--- src/rtl/ex_muldiv_unit_pkg.sv ---
// Shared definitions for the EX-stage multi-cycle unsigned multiply/divide unit:
// op and state encodings plus the ex_signals field positions used by the decoder.
package ex_muldiv_unit_pkg;

  typedef enum logic [1:0] {
    OP_MUL  = 2'b00,
    OP_MULH = 2'b01,
    OP_DIVU = 2'b10,
    OP_REMU = 2'b11
  } muldiv_op_t;

  typedef enum logic [1:0] {
    S_IDLE = 2'b00,
    S_RUN  = 2'b01,
    S_DONE = 2'b10
  } muldiv_state_t;

  // Where the decoder places the muldiv start flag and op field inside ex_signals.
  localparam int EX_MULDIV_START_BIT = 0;
  localparam int EX_MULDIV_OP_LSB    = 1;
  localparam int EX_MULDIV_OP_MSB    = 2;

  function automatic logic op_is_div(input muldiv_op_t op);
    return op[1];
  endfunction

  // MULH and REMU take the upper half of the working register.
  function automatic logic op_is_hi(input muldiv_op_t op);
    return op[0];
  endfunction

endpackage

--- src/rtl/ex_muldiv_unit_if.sv ---
// Bundle between the ID/EX register side and the muldiv unit.
// Handshake: start is a level held by ID/EX; the op is accepted on the edge where
// the unit is IDLE, start=1 and flush=0 (stall is high in that cycle); done is a one-cycle
// pulse on which result/rd_addr_out/div_by_zero are valid.
interface ex_muldiv_unit_if #(parameter int WIDTH = 16);
  import ex_muldiv_unit_pkg::*;

  logic             start;
  muldiv_op_t       op;
  logic [WIDTH-1:0] a;
  logic [WIDTH-1:0] b;
  logic [3:0]       rd_addr_in;
  logic             flush;
  logic             stall;
  logic             busy;
  logic             done;
  logic [WIDTH-1:0] result;
  logic [3:0]       rd_addr_out;
  logic             div_by_zero;
  muldiv_state_t    dbg_state;

  modport master (
    output start, op, a, b, rd_addr_in, flush,
    input  stall, busy, done, result, rd_addr_out, div_by_zero, dbg_state
  );

  modport slave (
    input  start, op, a, b, rd_addr_in, flush,
    output stall, busy, done, result, rd_addr_out, div_by_zero, dbg_state
  );
endinterface

--- src/rtl/muldiv_step.sv ---
// One combinational iteration of the shared working register: shift-add multiply
// (acc = {hi, multiplier}) or restoring divide (acc = {remainder, quotient}).
module muldiv_step #(
  parameter int WIDTH = 16
) (
  input  logic               is_div,
  input  logic [2*WIDTH-1:0] acc,
  input  logic [WIDTH-1:0]   m,
  output logic [2*WIDTH-1:0] acc_next
);
  logic [WIDTH:0]   sum;
  logic [WIDTH:0]   shifted;
  logic [WIDTH-1:0] diff;
  logic             ge;

  always_comb begin
    sum     = {1'b0, acc[2*WIDTH-1:WIDTH]} + (acc[0] ? {1'b0, m} : '0);
    shifted = {acc[2*WIDTH-1:WIDTH], acc[WIDTH-1]};
    ge      = (shifted >= {1'b0, m});
    // When ge holds the true difference is below m, so the low WIDTH bits are exact.
    diff    = shifted[WIDTH-1:0] - m;
    if (is_div) begin
      acc_next = {(ge ? diff : shifted[WIDTH-1:0]), acc[WIDTH-2:0], ge};
    end else begin
      acc_next = {sum, acc[WIDTH-1:1]};
    end
  end
endmodule

--- src/rtl/ex_muldiv_unit.sv ---
// EX-stage multi-cycle unsigned MUL/MULH/DIVU/REMU: WIDTH iterations in RUN,
// one-cycle done pulse, and a stall that freezes ID/EX and IF/ID while the op is in flight.
module ex_muldiv_unit
  import ex_muldiv_unit_pkg::*;
#(
  parameter int WIDTH = 16
) (
  input logic            clk,
  input logic            rst,
  ex_muldiv_unit_if.slave bus
);
  localparam int ITER = WIDTH;
  localparam int CW   = $clog2(WIDTH);

  muldiv_state_t      state, state_n;
  logic [CW-1:0]      cnt;
  logic [2*WIDTH-1:0] acc, acc_next;
  logic [WIDTH-1:0]   m;
  muldiv_op_t         op_q;
  logic [3:0]         rd_q;
  logic               accept, last;
  logic               busy_q, done_q, dbz_q;
  logic [WIDTH-1:0]   result_q;
  logic [3:0]         rd_out_q;

  muldiv_step #(.WIDTH(WIDTH)) u_step (
    .is_div   (op_is_div(op_q)),
    .acc      (acc),
    .m        (m),
    .acc_next (acc_next)
  );

  always_comb begin
    state_n = state;
    accept  = 1'b0;
    last    = 1'b0;
    case (state)
      S_IDLE: if (bus.start && !bus.flush) begin
        accept  = 1'b1;
        state_n = S_RUN;
      end
      S_RUN: if (bus.flush) begin
        state_n = S_IDLE;
      end else if (cnt == CW'(ITER - 1)) begin
        last    = 1'b1;
        state_n = S_DONE;
      end
      // DONE always retires; start seen here belongs to the op just finished.
      S_DONE:  state_n = S_IDLE;
      default: state_n = S_IDLE;
    endcase
  end

  always_ff @(posedge clk) begin
    if (!rst) begin
      state    <= S_IDLE;
      cnt      <= '0;
      acc      <= '0;
      m        <= '0;
      op_q     <= OP_MUL;
      rd_q     <= '0;
      busy_q   <= 1'b0;
      done_q   <= 1'b0;
      dbz_q    <= 1'b0;
      result_q <= '0;
      rd_out_q <= '0;
    end else begin
      state  <= state_n;
      busy_q <= (state_n == S_RUN);
      done_q <= last;
      dbz_q  <= 1'b0;
      if (accept) begin
        op_q <= bus.op;
        rd_q <= bus.rd_addr_in;
        cnt  <= '0;
        // Multiply iterates over b with a as addend; divide shifts a against divisor b.
        m    <= op_is_div(bus.op) ? bus.b : bus.a;
        acc  <= {{WIDTH{1'b0}}, (op_is_div(bus.op) ? bus.a : bus.b)};
      end else if (state == S_RUN) begin
        acc <= acc_next;
        cnt <= cnt + 1'b1;
      end
      if (last) begin
        result_q <= op_is_hi(op_q) ? acc_next[2*WIDTH-1:WIDTH] : acc_next[WIDTH-1:0];
        rd_out_q <= rd_q;
        dbz_q    <= op_is_div(op_q) && (m == '0);
      end
    end
  end

  assign bus.stall       = accept || (state == S_RUN);
  assign bus.busy        = busy_q;
  assign bus.done        = done_q;
  assign bus.result      = result_q;
  assign bus.rd_addr_out = rd_out_q;
  assign bus.div_by_zero = dbz_q;
  assign bus.dbg_state   = state;
endmodule
--- src/flat_wrapper.sv ---
// flat-port wrapper written by rule: the top's interface ports become plain ports
module ex_muldiv_unit_flat import ex_muldiv_unit_pkg::*;
#(
  parameter int WIDTH = 16
)
  (clk, rst, bus_start, bus_op, bus_a, bus_b, bus_rd_addr_in, bus_flush, bus_stall, bus_busy, bus_done, bus_result, bus_rd_addr_out, bus_div_by_zero, bus_dbg_state);
  ex_muldiv_unit_if #(.WIDTH(WIDTH)) bus_i ();
  input logic clk;
  input logic rst;
  input wire logic [$bits(bus_i.start)-1:0] bus_start;
  input wire logic [$bits(bus_i.op)-1:0] bus_op;
  input wire logic [$bits(bus_i.a)-1:0] bus_a;
  input wire logic [$bits(bus_i.b)-1:0] bus_b;
  input wire logic [$bits(bus_i.rd_addr_in)-1:0] bus_rd_addr_in;
  input wire logic [$bits(bus_i.flush)-1:0] bus_flush;
  output wire logic [$bits(bus_i.stall)-1:0] bus_stall;
  output wire logic [$bits(bus_i.busy)-1:0] bus_busy;
  output wire logic [$bits(bus_i.done)-1:0] bus_done;
  output wire logic [$bits(bus_i.result)-1:0] bus_result;
  output wire logic [$bits(bus_i.rd_addr_out)-1:0] bus_rd_addr_out;
  output wire logic [$bits(bus_i.div_by_zero)-1:0] bus_div_by_zero;
  output wire logic [$bits(bus_i.dbg_state)-1:0] bus_dbg_state;
  assign bus_i.start = bus_start;
  assign bus_i.op = bus_op;
  assign bus_i.a = bus_a;
  assign bus_i.b = bus_b;
  assign bus_i.rd_addr_in = bus_rd_addr_in;
  assign bus_i.flush = bus_flush;
  assign bus_stall = bus_i.stall;
  assign bus_busy = bus_i.busy;
  assign bus_done = bus_i.done;
  assign bus_result = bus_i.result;
  assign bus_rd_addr_out = bus_i.rd_addr_out;
  assign bus_div_by_zero = bus_i.div_by_zero;
  assign bus_dbg_state = bus_i.dbg_state;
  ex_muldiv_unit #(.WIDTH(WIDTH)) u_core (.clk(clk), .rst(rst), .bus(bus_i));
endmodule
--- config.mk ---
export PLATFORM = ihp-sg13g2
export DESIGN_NAME = ex_muldiv_unit_flat
export DESIGN_NICKNAME = d
export VERILOG_FILES = /design/src/rtl/ex_muldiv_unit_pkg.sv /design/src/rtl/ex_muldiv_unit_if.sv /design/src/rtl/muldiv_step.sv /design/src/rtl/ex_muldiv_unit.sv /design/src/flat_wrapper.sv
export SDC_FILE = /design/constraint.sdc
export NUM_CORES = 1
export LEC_CHECK = 0
export BUFFER_PORTS_ARGS = -buffer_cell sg13g2_buf_1
export CORE_UTILIZATION = 60
export DETAILED_ROUTE_END_ITERATION = 8
export PLACE_DENSITY = 0.82
export REMOVE_ABC_BUFFERS = 1
export SETUP_SLACK_MARGIN = 0.15
export SLEW_MARGIN = 10
export SYNTH_ARGS = -nofsm -noshare
export SYNTH_HDL_FRONTEND = slang
export SYNTH_HIERARCHICAL = 1
export SYNTH_SLANG_ARGS = --single-unit
--- constraint.sdc ---
create_clock -name clk -period 4.9 [get_ports clk]
set_input_delay 0.245 -clock clk [delete_from_list [all_inputs] [get_ports clk]]
set_output_delay 0.245 -clock clk [all_outputs]
set_load 0.1 [all_outputs]
--- ihp-sg13g2_excerpts/config.mk ---
# Excerpt of ihp-sg13g2/config.mk
# The design's config.mk overrides what is set with ?=.
export DONT_USE_CELLS += \
sg13g2_lgcp_1 \
sg13g2_sighold \
sg13g2_slgcp_1 \
sg13g2_dfrbp_2
export CORE_MARGIN ?= 17.5
export PLACE_DENSITY ?= 0.65
export MIN_ROUTING_LAYER    ?= Metal2
export MAX_ROUTING_LAYER    ?= Metal5
--- ihp-sg13g2_excerpts/tech.lef ---
# Excerpt of ihp-sg13g2/lef/sg13g2_tech.lef
LAYER Metal1
  TYPE ROUTING ;
  DIRECTION HORIZONTAL ;
  PITCH 0.42 ;
  WIDTH 0.16 ;
END Metal1
LAYER Metal2
  TYPE ROUTING ;
  DIRECTION VERTICAL ;
  PITCH 0.48 ;
  WIDTH 0.20 ;
END Metal2
LAYER Metal3
  TYPE ROUTING ;
  DIRECTION HORIZONTAL ;
  PITCH 0.42 ;
  WIDTH 0.20 ;
END Metal3
LAYER Metal4
  TYPE ROUTING ;
  DIRECTION VERTICAL ;
  PITCH 0.48 ;
  WIDTH 0.20 ;
END Metal4
LAYER Metal5
  TYPE ROUTING ;
  DIRECTION HORIZONTAL ;
  PITCH 0.42 ;
  WIDTH 0.20 ;
END Metal5
# Excerpt of ihp-sg13g2/lef/sg13g2_stdcell.lef
SITE CoreSite
  CLASS CORE ;
  SIZE 0.48 BY 3.78 ;
END CoreSite
--- ihp-sg13g2_excerpts/setRC.tcl ---
# Excerpt of ihp-sg13g2/setRC.tcl
# Resistance in kohm and capacitance in pF, per um of wire. Final timing uses extracted values instead.
set_layer_rc -layer Metal2 -resistance 2.53519E-03 -capacitance 1.69121E-04
set_layer_rc -layer Metal3 -resistance 1.54329E-03 -capacitance 1.82832E-04
set_layer_rc -layer Metal4 -resistance 6.31424E-04 -capacitance 1.66454E-04
set_layer_rc -layer Metal5 -resistance 6.84051E-04 -capacitance 8.57431E-05
set_wire_rc -signal -resistance 2.07259E-03 -capacitance 1.73072E-04
set_wire_rc -clock -resistance 2.48603E-03 -capacitance 1.44812E-04
--- ihp-sg13g2_excerpts/cells.lib ---
/* An excerpt, not the whole library; the values are those that the flow read. Cells: for some kinds
   of gate, the type with the most instances after synthesis. Some cells of the worst setup path
   after layout are included. Some of that path's arcs have their delay table, with only the index
   points near the path's slews and loads. Everything else is left out. */
/* ihp-sg13g2/lib/sg13g2_stdcell_typ_1p20V_25C.lib */
library (sg13g2_stdcell_typ_1p20V_25C) {
  delay_model : table_lookup;
  capacitive_load_unit (1,pf);
  leakage_power_unit : "1pW";
  time_unit : "1ns";
  voltage_unit : "1V";
  input_threshold_pct_fall : 50;
  input_threshold_pct_rise : 50;
  nom_temperature : 25;
  nom_voltage : 1.2;
  output_threshold_pct_fall : 50;
  output_threshold_pct_rise : 50;
  slew_lower_threshold_pct_fall : 20;
  slew_lower_threshold_pct_rise : 20;
  slew_upper_threshold_pct_fall : 80;
  slew_upper_threshold_pct_rise : 80;
  operating_conditions (sg13g2_stdcell_typ_1p20V_25C) {
    process : 1;
    temperature : 25;
    voltage : 1.2;
  }
  lu_table_template (TIMING_DELAY_7x7ds1) {
    variable_1 : input_net_transition;
    variable_2 : total_output_net_capacitance;
  }
  cell (sg13g2_a21oi_1) {
    area : 9.072;
    cell_leakage_power : 114.477;
    pin (Y) {
      direction : "output";
      function : "!((A1*A2)+B1)";
      timing () {
        related_pin : "A1";
        timing_sense : negative_unate;
        timing_type : combinational;
        cell_fall (TIMING_DELAY_7x7ds1) {
          index_1 ("0.0186, 0.0966, 0.174");
          index_2 ("0.001, 0.0234");
          values ( \
            "0.0394872, 0.134277", \
            "0.0686326, 0.176287", \
            "0.0868663, 0.213236" \
          );
        }
      }
    }
    pin (A1) {
      direction : "input";
      capacitance : 0.00301392;
    }
    pin (A2) {
      direction : "input";
      capacitance : 0.00304949;
    }
    pin (B1) {
      direction : "input";
      capacitance : 0.00287829;
    }
  }
  cell (sg13g2_buf_1) {
    area : 7.2576;
    cell_leakage_power : 110.317;
    pin (X) {
      direction : "output";
      function : "A";
      timing () {
        related_pin : "A";
        timing_sense : positive_unate;
        timing_type : combinational;
        cell_rise (TIMING_DELAY_7x7ds1) {
          index_1 ("0.0186, 0.0966, 0.174");
          index_2 ("0.0234, 0.039, 0.0648, 0.108");
          values ( \
            "0.115315, 0.158891, 0.230819, 0.350969", \
            "0.149228, 0.192875, 0.26469, 0.385024", \
            "0.170779, 0.214343, 0.286279, 0.406452" \
          );
        }
      }
    }
    pin (A) {
      direction : "input";
      capacitance : 0.00226339;
    }
  }
  cell (sg13g2_dfrbpq_1) {
    area : 48.9888;
    cell_leakage_power : 510.516;
    pin (Q) {
      direction : "output";
      function : "IQ";
    }
    pin (CLK) {
      direction : "input";
      capacitance : 0.00276968;
    }
    pin (D) {
      direction : "input";
      capacitance : 0.00141962;
    }
    pin (RESET_B) {
      direction : "input";
      capacitance : 0.00508666;
    }
    ff (IQ,IQN) {
      clear : "RESET_B'";
      clocked_on : "CLK";
      next_state : "D";
    }
  }
  cell (sg13g2_nand2_1) {
    area : 7.2576;
    cell_leakage_power : 81.2456;
    pin (Y) {
      direction : "output";
      function : "!(A*B)";
    }
    pin (A) {
      direction : "input";
      capacitance : 0.00288593;
    }
    pin (B) {
      direction : "input";
      capacitance : 0.00297812;
    }
  }
  cell (sg13g2_nor2_1) {
    area : 7.2576;
    cell_leakage_power : 82.9235;
    pin (Y) {
      direction : "output";
      function : "!(A+B)";
    }
    pin (A) {
      direction : "input";
      capacitance : 0.00304068;
    }
    pin (B) {
      direction : "input";
      capacitance : 0.00291906;
    }
  }
  cell (sg13g2_nor2_2) {
    area : 10.8864;
    pin (Y) {
      direction : "output";
      function : "!(A+B)";
      timing () {
        related_pin : "B";
        timing_sense : negative_unate;
        timing_type : combinational;
        cell_fall (TIMING_DELAY_7x7ds1) {
          index_1 ("0.174, 0.3294");
          index_2 ("0.001, 0.0234");
          values ( \
            "0.0485818, 0.112864", \
            "0.060578, 0.150354" \
          );
        }
      }
    }
    pin (A) {
      direction : "input";
      capacitance : 0.00580332;
    }
    pin (B) {
      direction : "input";
      capacitance : 0.00560432;
    }
  }
  cell (sg13g2_o21ai_1) {
    area : 9.072;
    pin (Y) {
      direction : "output";
      function : "!((A1+A2)*B1)";
      timing () {
        related_pin : "A1";
        timing_sense : negative_unate;
        timing_type : combinational;
        cell_rise (TIMING_DELAY_7x7ds1) {
          index_1 ("0.0186, 0.0966");
          index_2 ("0.001, 0.0234, 0.039");
          values ( \
            "0.0668415, 0.223627, 0.330984", \
            "0.0953483, 0.256032, 0.363672" \
          );
        }
      }
    }
    pin (A1) {
      direction : "input";
      capacitance : 0.00337155;
    }
    pin (A2) {
      direction : "input";
      capacitance : 0.0033406;
    }
    pin (B1) {
      direction : "input";
      capacitance : 0.00320963;
    }
  }
}
-- Use of the excerpt's cells after synthesis
- instances and area (cell type ; number ; total area (um2)):
    nand2_1 ; 106 ; 769.3
    a21oi_1 ; 93 ; 843.7
    nor2_1 ; 91 ; 660.4
    dfrbpq_1 ; 81 ; 3968.1
    buf_1 ; 51 ; 370.1
    o21ai_1 ; 36 ; 326.6
    nor2_2 ; 1 ; 10.9
    types not in the excerpt (29) ; 387 ; 4707.4
    total ; 846 ; 11656.5

-- Worst setup path after layout, arc by arc
Loads are pin plus wire capacitance. Wire resistance can move a delay away from a plain table lookup.
- path kind: register to register
- clock arrival at the launching flip-flop: 0.2944 ns
- arc by arc (cell type ; arc ; edge in and out ; wire delay to the input (ns) ; input slew (ns) ; fanout ; output load (pF) ; arc delay (ns) ; arrival at the output (ns)):
    dfrbpq_1 ; CLK -> Q ; rise -> rise ; 0.0000 ; 0.0301 ; 5 ; 0.0211 ; 0.2202 ; 0.5146
    buf_1 ; A -> X ; rise -> rise ; 0.0002 ; 0.0927 ; 7 ; 0.0303 ; 0.1666 ; 0.6815
    a21o_1 ; A1 -> X ; rise -> rise ; 0.0001 ; 0.1294 ; 2 ; 0.0076 ; 0.1485 ; 0.8301
    a221oi_1 ; A1 -> Y ; rise -> fall ; 0.0001 ; 0.0466 ; 4 ; 0.0159 ; 0.1321 ; 0.9623
    a221oi_1 ; A2 -> Y ; fall -> rise ; 0.0002 ; 0.1327 ; 4 ; 0.0200 ; 0.3304 ; 1.2928
    nor2_2 ; B -> Y ; rise -> fall ; 0.0002 ; 0.3064 ; 4 ; 0.0150 ; 0.1126 ; 1.4056
    a21o_2 ; A2 -> X ; fall -> fall ; 0.0001 ; 0.0829 ; 3 ; 0.0162 ; 0.1778 ; 1.5835
    o21ai_1 ; A1 -> Y ; fall -> rise ; 0.0001 ; 0.0494 ; 2 ; 0.0126 ; 0.1597 ; 1.7433
    buf_1 ; A -> X ; rise -> rise ; 0.0002 ; 0.1556 ; 8 ; 0.0395 ; 0.2102 ; 1.9537
    o21ai_1 ; A2 -> Y ; rise -> fall ; 0.0006 ; 0.1665 ; 2 ; 0.0062 ; 0.1023 ; 2.0566
    a21o_1 ; A2 -> X ; fall -> fall ; 0.0000 ; 0.0732 ; 1 ; 0.0048 ; 0.1333 ; 2.1899
    a221oi_1 ; A2 -> Y ; fall -> rise ; 0.0000 ; 0.0327 ; 1 ; 0.0034 ; 0.1454 ; 2.3354
    a21o_1 ; A1 -> X ; rise -> rise ; 0.0000 ; 0.1162 ; 2 ; 0.0157 ; 0.1697 ; 2.5050
    a21oi_1 ; A1 -> Y ; rise -> fall ; 0.0003 ; 0.0768 ; 1 ; 0.0058 ; 0.0834 ; 2.5888
    and2_1 ; B -> X ; fall -> fall ; 0.0001 ; 0.0644 ; 1 ; 0.0034 ; 0.0887 ; 2.6776
    nor3_1 ; C -> Y ; fall -> rise ; 0.0000 ; 0.0236 ; 1 ; 0.0023 ; 0.0682 ; 2.7458
- arrival: 2.7458 ns
- data required time: 5.0648 ns
- slack: 2.3190 ns

==> flow_metrics.tcl <==
set metrics [dict create \
    worst_clock_skew_ns 0.00518 \
    sum_of_negative_setup_slack_ns 0 \
    max-clock-path-buffers 2 \
    tritoncts "done" \
    place_congestion 0.522 \
    taps 0 \
    layout.nets 1058 \
    min_period_ns 2.58 \
    cp-end-kind "flip-flop" \
    total_power_w 0.00187 \
    wl_mm 24.1 \
    power.density_nw_per_um2 140 \
    global_route_wire_length_before_repair_mm 38.5 \
    initial_utilization_pct 61.8 \
    clkSinkCount 81 \
    seq_area_frac_synth_pct 34.0 \
    cp_peak_stage_delay_ns 0.33 \
    max_slew_margin_pct 80.6 \
    synth_comb_area_leader "simple AND/OR/NAND/NOR gates" \
    synth_cell_types 36 \
    ioPinCount 68 \
    floorplan.rows 36 \
    via_count_of_the_first_global_routing_pass 6181 \
    internal_power_w 0.00150 \
    initialDrtViolationCount 468 \
    insertion_delay_ns 0.30 \
    worst_slew_pin_slew_ns 0.486 \
    die_area_um2 30400 \
    final_design_area_no_fill_um2 13300 \
    worst_ep_arrival_time_ns 2.75 \
    pins_over_their_fanout_limit 1 \
    antenna_found_initial 0 \
    ys_ff_latch 81 \
    critPathMaxFanout 8 \
    n_antenna_cell 0 \
    placement.cell_area_um2 12500 \
    area_growth_pct 14.3 \
    period_share_pct 52.7 \
    setup_cp_type "reg2reg" \
    cts_resized 0 \
    metal3WireLength_mm 10.9 \
    post_synth_and_or_nand_nor_area_fraction_pct 27.2 \
    grt_start_max_net_pins 17 \
    area_contributors_post_synth "sg13g2_dfrbpq_1 34%, sg13g2_mux2_1 7.8%, sg13g2_a21oi_1 7.2%, sg13g2_nand2_1 6.6%, sg13g2_nor2_1 5.7%" \
    synth_xor_xnor_area_share_pct 6.60 \
    synth_compound_gate_area_share_pct 16.3 \
    max-cap-violations 0 \
    final.fill_count 924 \
    comb_power_share_pct 11.1 \
    register_area_um2 3970 \
    dr_wl_metal4_mm 1.27 \
    cts_root_buffer "sg13g2_buf_8" \
    groute.usage.overall_pct 10.7 \
    grt_overflow_total 0 \
    rsz0062_at_grt "no" \
    multiInputGateArea_um2 6740 \
    synth.largest_area_cell "sg13g2_dfrbpq_1" \
    detail-route-antenna-nets 0 \
    hold_buffers 0 \
    finalHoldViolations 0 \
    timing_max_transition_violations_final 0 \
    timing.critical_path.cells "buf_1 > a21o_1 > a221oi_1 > a221oi_1 > nor2_2 > a21o_2 > o21ai_1 > buf_1 > o21ai_1 > a21o_1 > a221oi_1 > a21o_1 > a21oi_1 > and2_1 > nor3_1" \
    power.net_switching_w 0.000371 \
    drive_gt1_share_pct 2.24 \
    max_clk_rate_mhz 387 \
    postLayoutCoreUtil_pct 70.6 \
    relative_contribution_of_the_clock_network_to_total_power_pct 38.8 \
    failed_checks "max-fanout violations" \
    path_clk_slew_ns 0.03 \
    cts_buffers 17 \
    cts_setup_buffers 0 \
    synthCells 846 \
    htree_levels 4 \
    post_synth_design_cell_area_um2 11700 \
    p_leak_nw 414 \
    drt-vias-per-instance 6.08 \
    worst-path-buf-inv 2 \
    delay_heaviest_family_cp "compound AO/OA/AOI/OAI gates" \
    synthDominantCellAreaShare_pct 34.0 \
    netSwitchingFraction_pct 19.9 \
    route.vias.total 6259 \
    power.sequential.fraction_pct 50.1 \
    setup.worst_path.start_class "flip-flop" \
    worstHoldPathType "in2reg" \
    avgSynthCellArea_um2 13.8 \
    drc 0 \
    post_drt_wl_per_cell_um 23.5 \
    critical_path_required_ns 5.06 \
    finalSetupViolCount 0 \
    fp.dieH_um 174 \
    final_hpwl_from_detailed_placement_mm 18.7 \
    max-vdd-ir-drop_v 0.00387 \
    timing.critical_path.slowest_stage_cell "sg13g2_a221oi_1" \
    die-width_um 174 \
    synth_warn 5 \
    drtPass1Iterations 5 \
    wl_metal2_mm 11.9 \
    yosys_most_used_dff "sg13g2_dfrbpq_1" \
    core_region_area_um2 18900 \
    outcome "complete, but fails checks" \
    portBuffers 67 \
    synth_mux_area_share_pct 7.78 \
]
## per-stage QoR
stage / cells / setup WS (ns) / hold WS, ns
2_1_floorplan: 850 / 2.44 / 0.273
3_3_place_gp: 997 / 2.46 / 0.289
3_5_place_dp: 997 / 2.37 / 0.292
4_1_cts: 1029 / 2.34 / 0.105
5_1_grt: 1029 / 2.08 / 0.109
6_report: 1029 / 2.32 / 0.123
## cell usage in the layout, fill, tap and decap left out, types with 20 or more instances in the layout
master             n
sg13g2_mux2_1     50
sg13g2_a21oi_1    93
sg13g2_a22oi_1    26
sg13g2_tiehi      81
sg13g2_nor3_1     41
sg13g2_buf_1     147
sg13g2_nand2b_1   21
sg13g2_nand2_1   106
sg13g2_xnor2_1    38
sg13g2_o21ai_1    36
sg13g2_nor2b_1    23
sg13g2_and2_1     30
sg13g2_dfrbpq_1   81
sg13g2_inv_1      37
sg13g2_nand3_1    20
sg13g2_nor2_1     91
## synthesized netlist by cell type (2+ instances only)
library cell and n:
sg13g2_nor3_2 2, sg13g2_or2_1 7, sg13g2_inv_1 22, sg13g2_nand2_1 106, sg13g2_buf_8 5, sg13g2_nor2b_1 23
sg13g2_nor2_1 91, sg13g2_and4_1 4, sg13g2_or4_1 2, sg13g2_dfrbpq_1 81, sg13g2_nor4_1 3, sg13g2_nand4_1 11
sg13g2_a22oi_1 26, sg13g2_nor3_1 41, sg13g2_buf_16 3, sg13g2_or3_1 6, sg13g2_a221oi_1 18, sg13g2_buf_1 51
sg13g2_xnor2_1 38, sg13g2_and3_1 3, sg13g2_xor2_1 15, sg13g2_a21oi_1 93, sg13g2_nand3_1 20, sg13g2_o21ai_1 36
sg13g2_nand2b_1 21, sg13g2_mux2_1 50, sg13g2_and2_1 30, sg13g2_buf_2 10, sg13g2_nand3b_1 4, sg13g2_a21o_1 12
sg13g2_buf_4 7
## power groups by stage
stage	sequential (W)	clock (W)	combinational (W)
5_1_grt	0.000939	0.000754	0.000227
3_5_place_dp	0.000944	0	0.000200
4_1_cts	0.000937	0.000730	0.000203
2_1_floorplan	0.000950	0	0.000131
3_3_place_gp	0.000944	0	0.000197
6_report	0.000937	0.000725	0.000208
## final cells by class
cell class	instances	share of cell area (%)
multi-input combinational	665	50.6
sequential	81	29.8
inverter	23	0.954
tie	81	4.41
clock inverter	15	0.613
timing repair buffer	147	8.01
clock buffer	17	5.63
## tightest hold or removal path, stage by stage
cell,delay [ns]
sg13g2_buf_1,0.05
sg13g2_nand2_1,0.03
sg13g2_a21oi_1,0.05
## path summary, 6_finish.rpt
check,cells past startpoint,from,to,slack (ns)
worst max-delay path,15,u_core/acc[22],u_core/bus.result[14],2.32
worst min-delay path,3,bus_rd_addr_in[2],u_core/rd_q[2],0.12
worst max register to register,15,u_core/acc[22],u_core/bus.result[14],2.32
worst min register to register,2,u_core/rd_q[2],u_core/bus.rd_addr_out[2],0.30
## per-layer routing
metal   part of all wire [%]  global-route usage [%]  up-vias
Metal2                    49                    26.6     2824
Metal4                   5.2                  0.0149        4
Metal1                     -                       -     3228
Metal3                    45                    17.2      203
Metal5                 0.050                       0        -
## sequential cells by signal (all words and copies together) (netlist names)
signal,flops
u_core/acc,32
u_core/bus.result,16
u_core/m,16
u_core/bus.rd_addr_out,4
u_core/cnt,4
u_core/rd_q,4
u_core/bus.dbg_state,2
u_core/op_q,2
u_core/bus.div_by_zero,1
## kinds of logic (layout without fill, tap and decap cells)
kind of cell,after synthesis,in the layout
DFF,81,81
other,1,81
buffers and inverters,99,202
xor gates and xnor gates,53,53
muxes,50,50
AOI/OAI and AO/OA,187,187
and+or+nand+nor,375,375
Power figures use the tool's default switching activity.
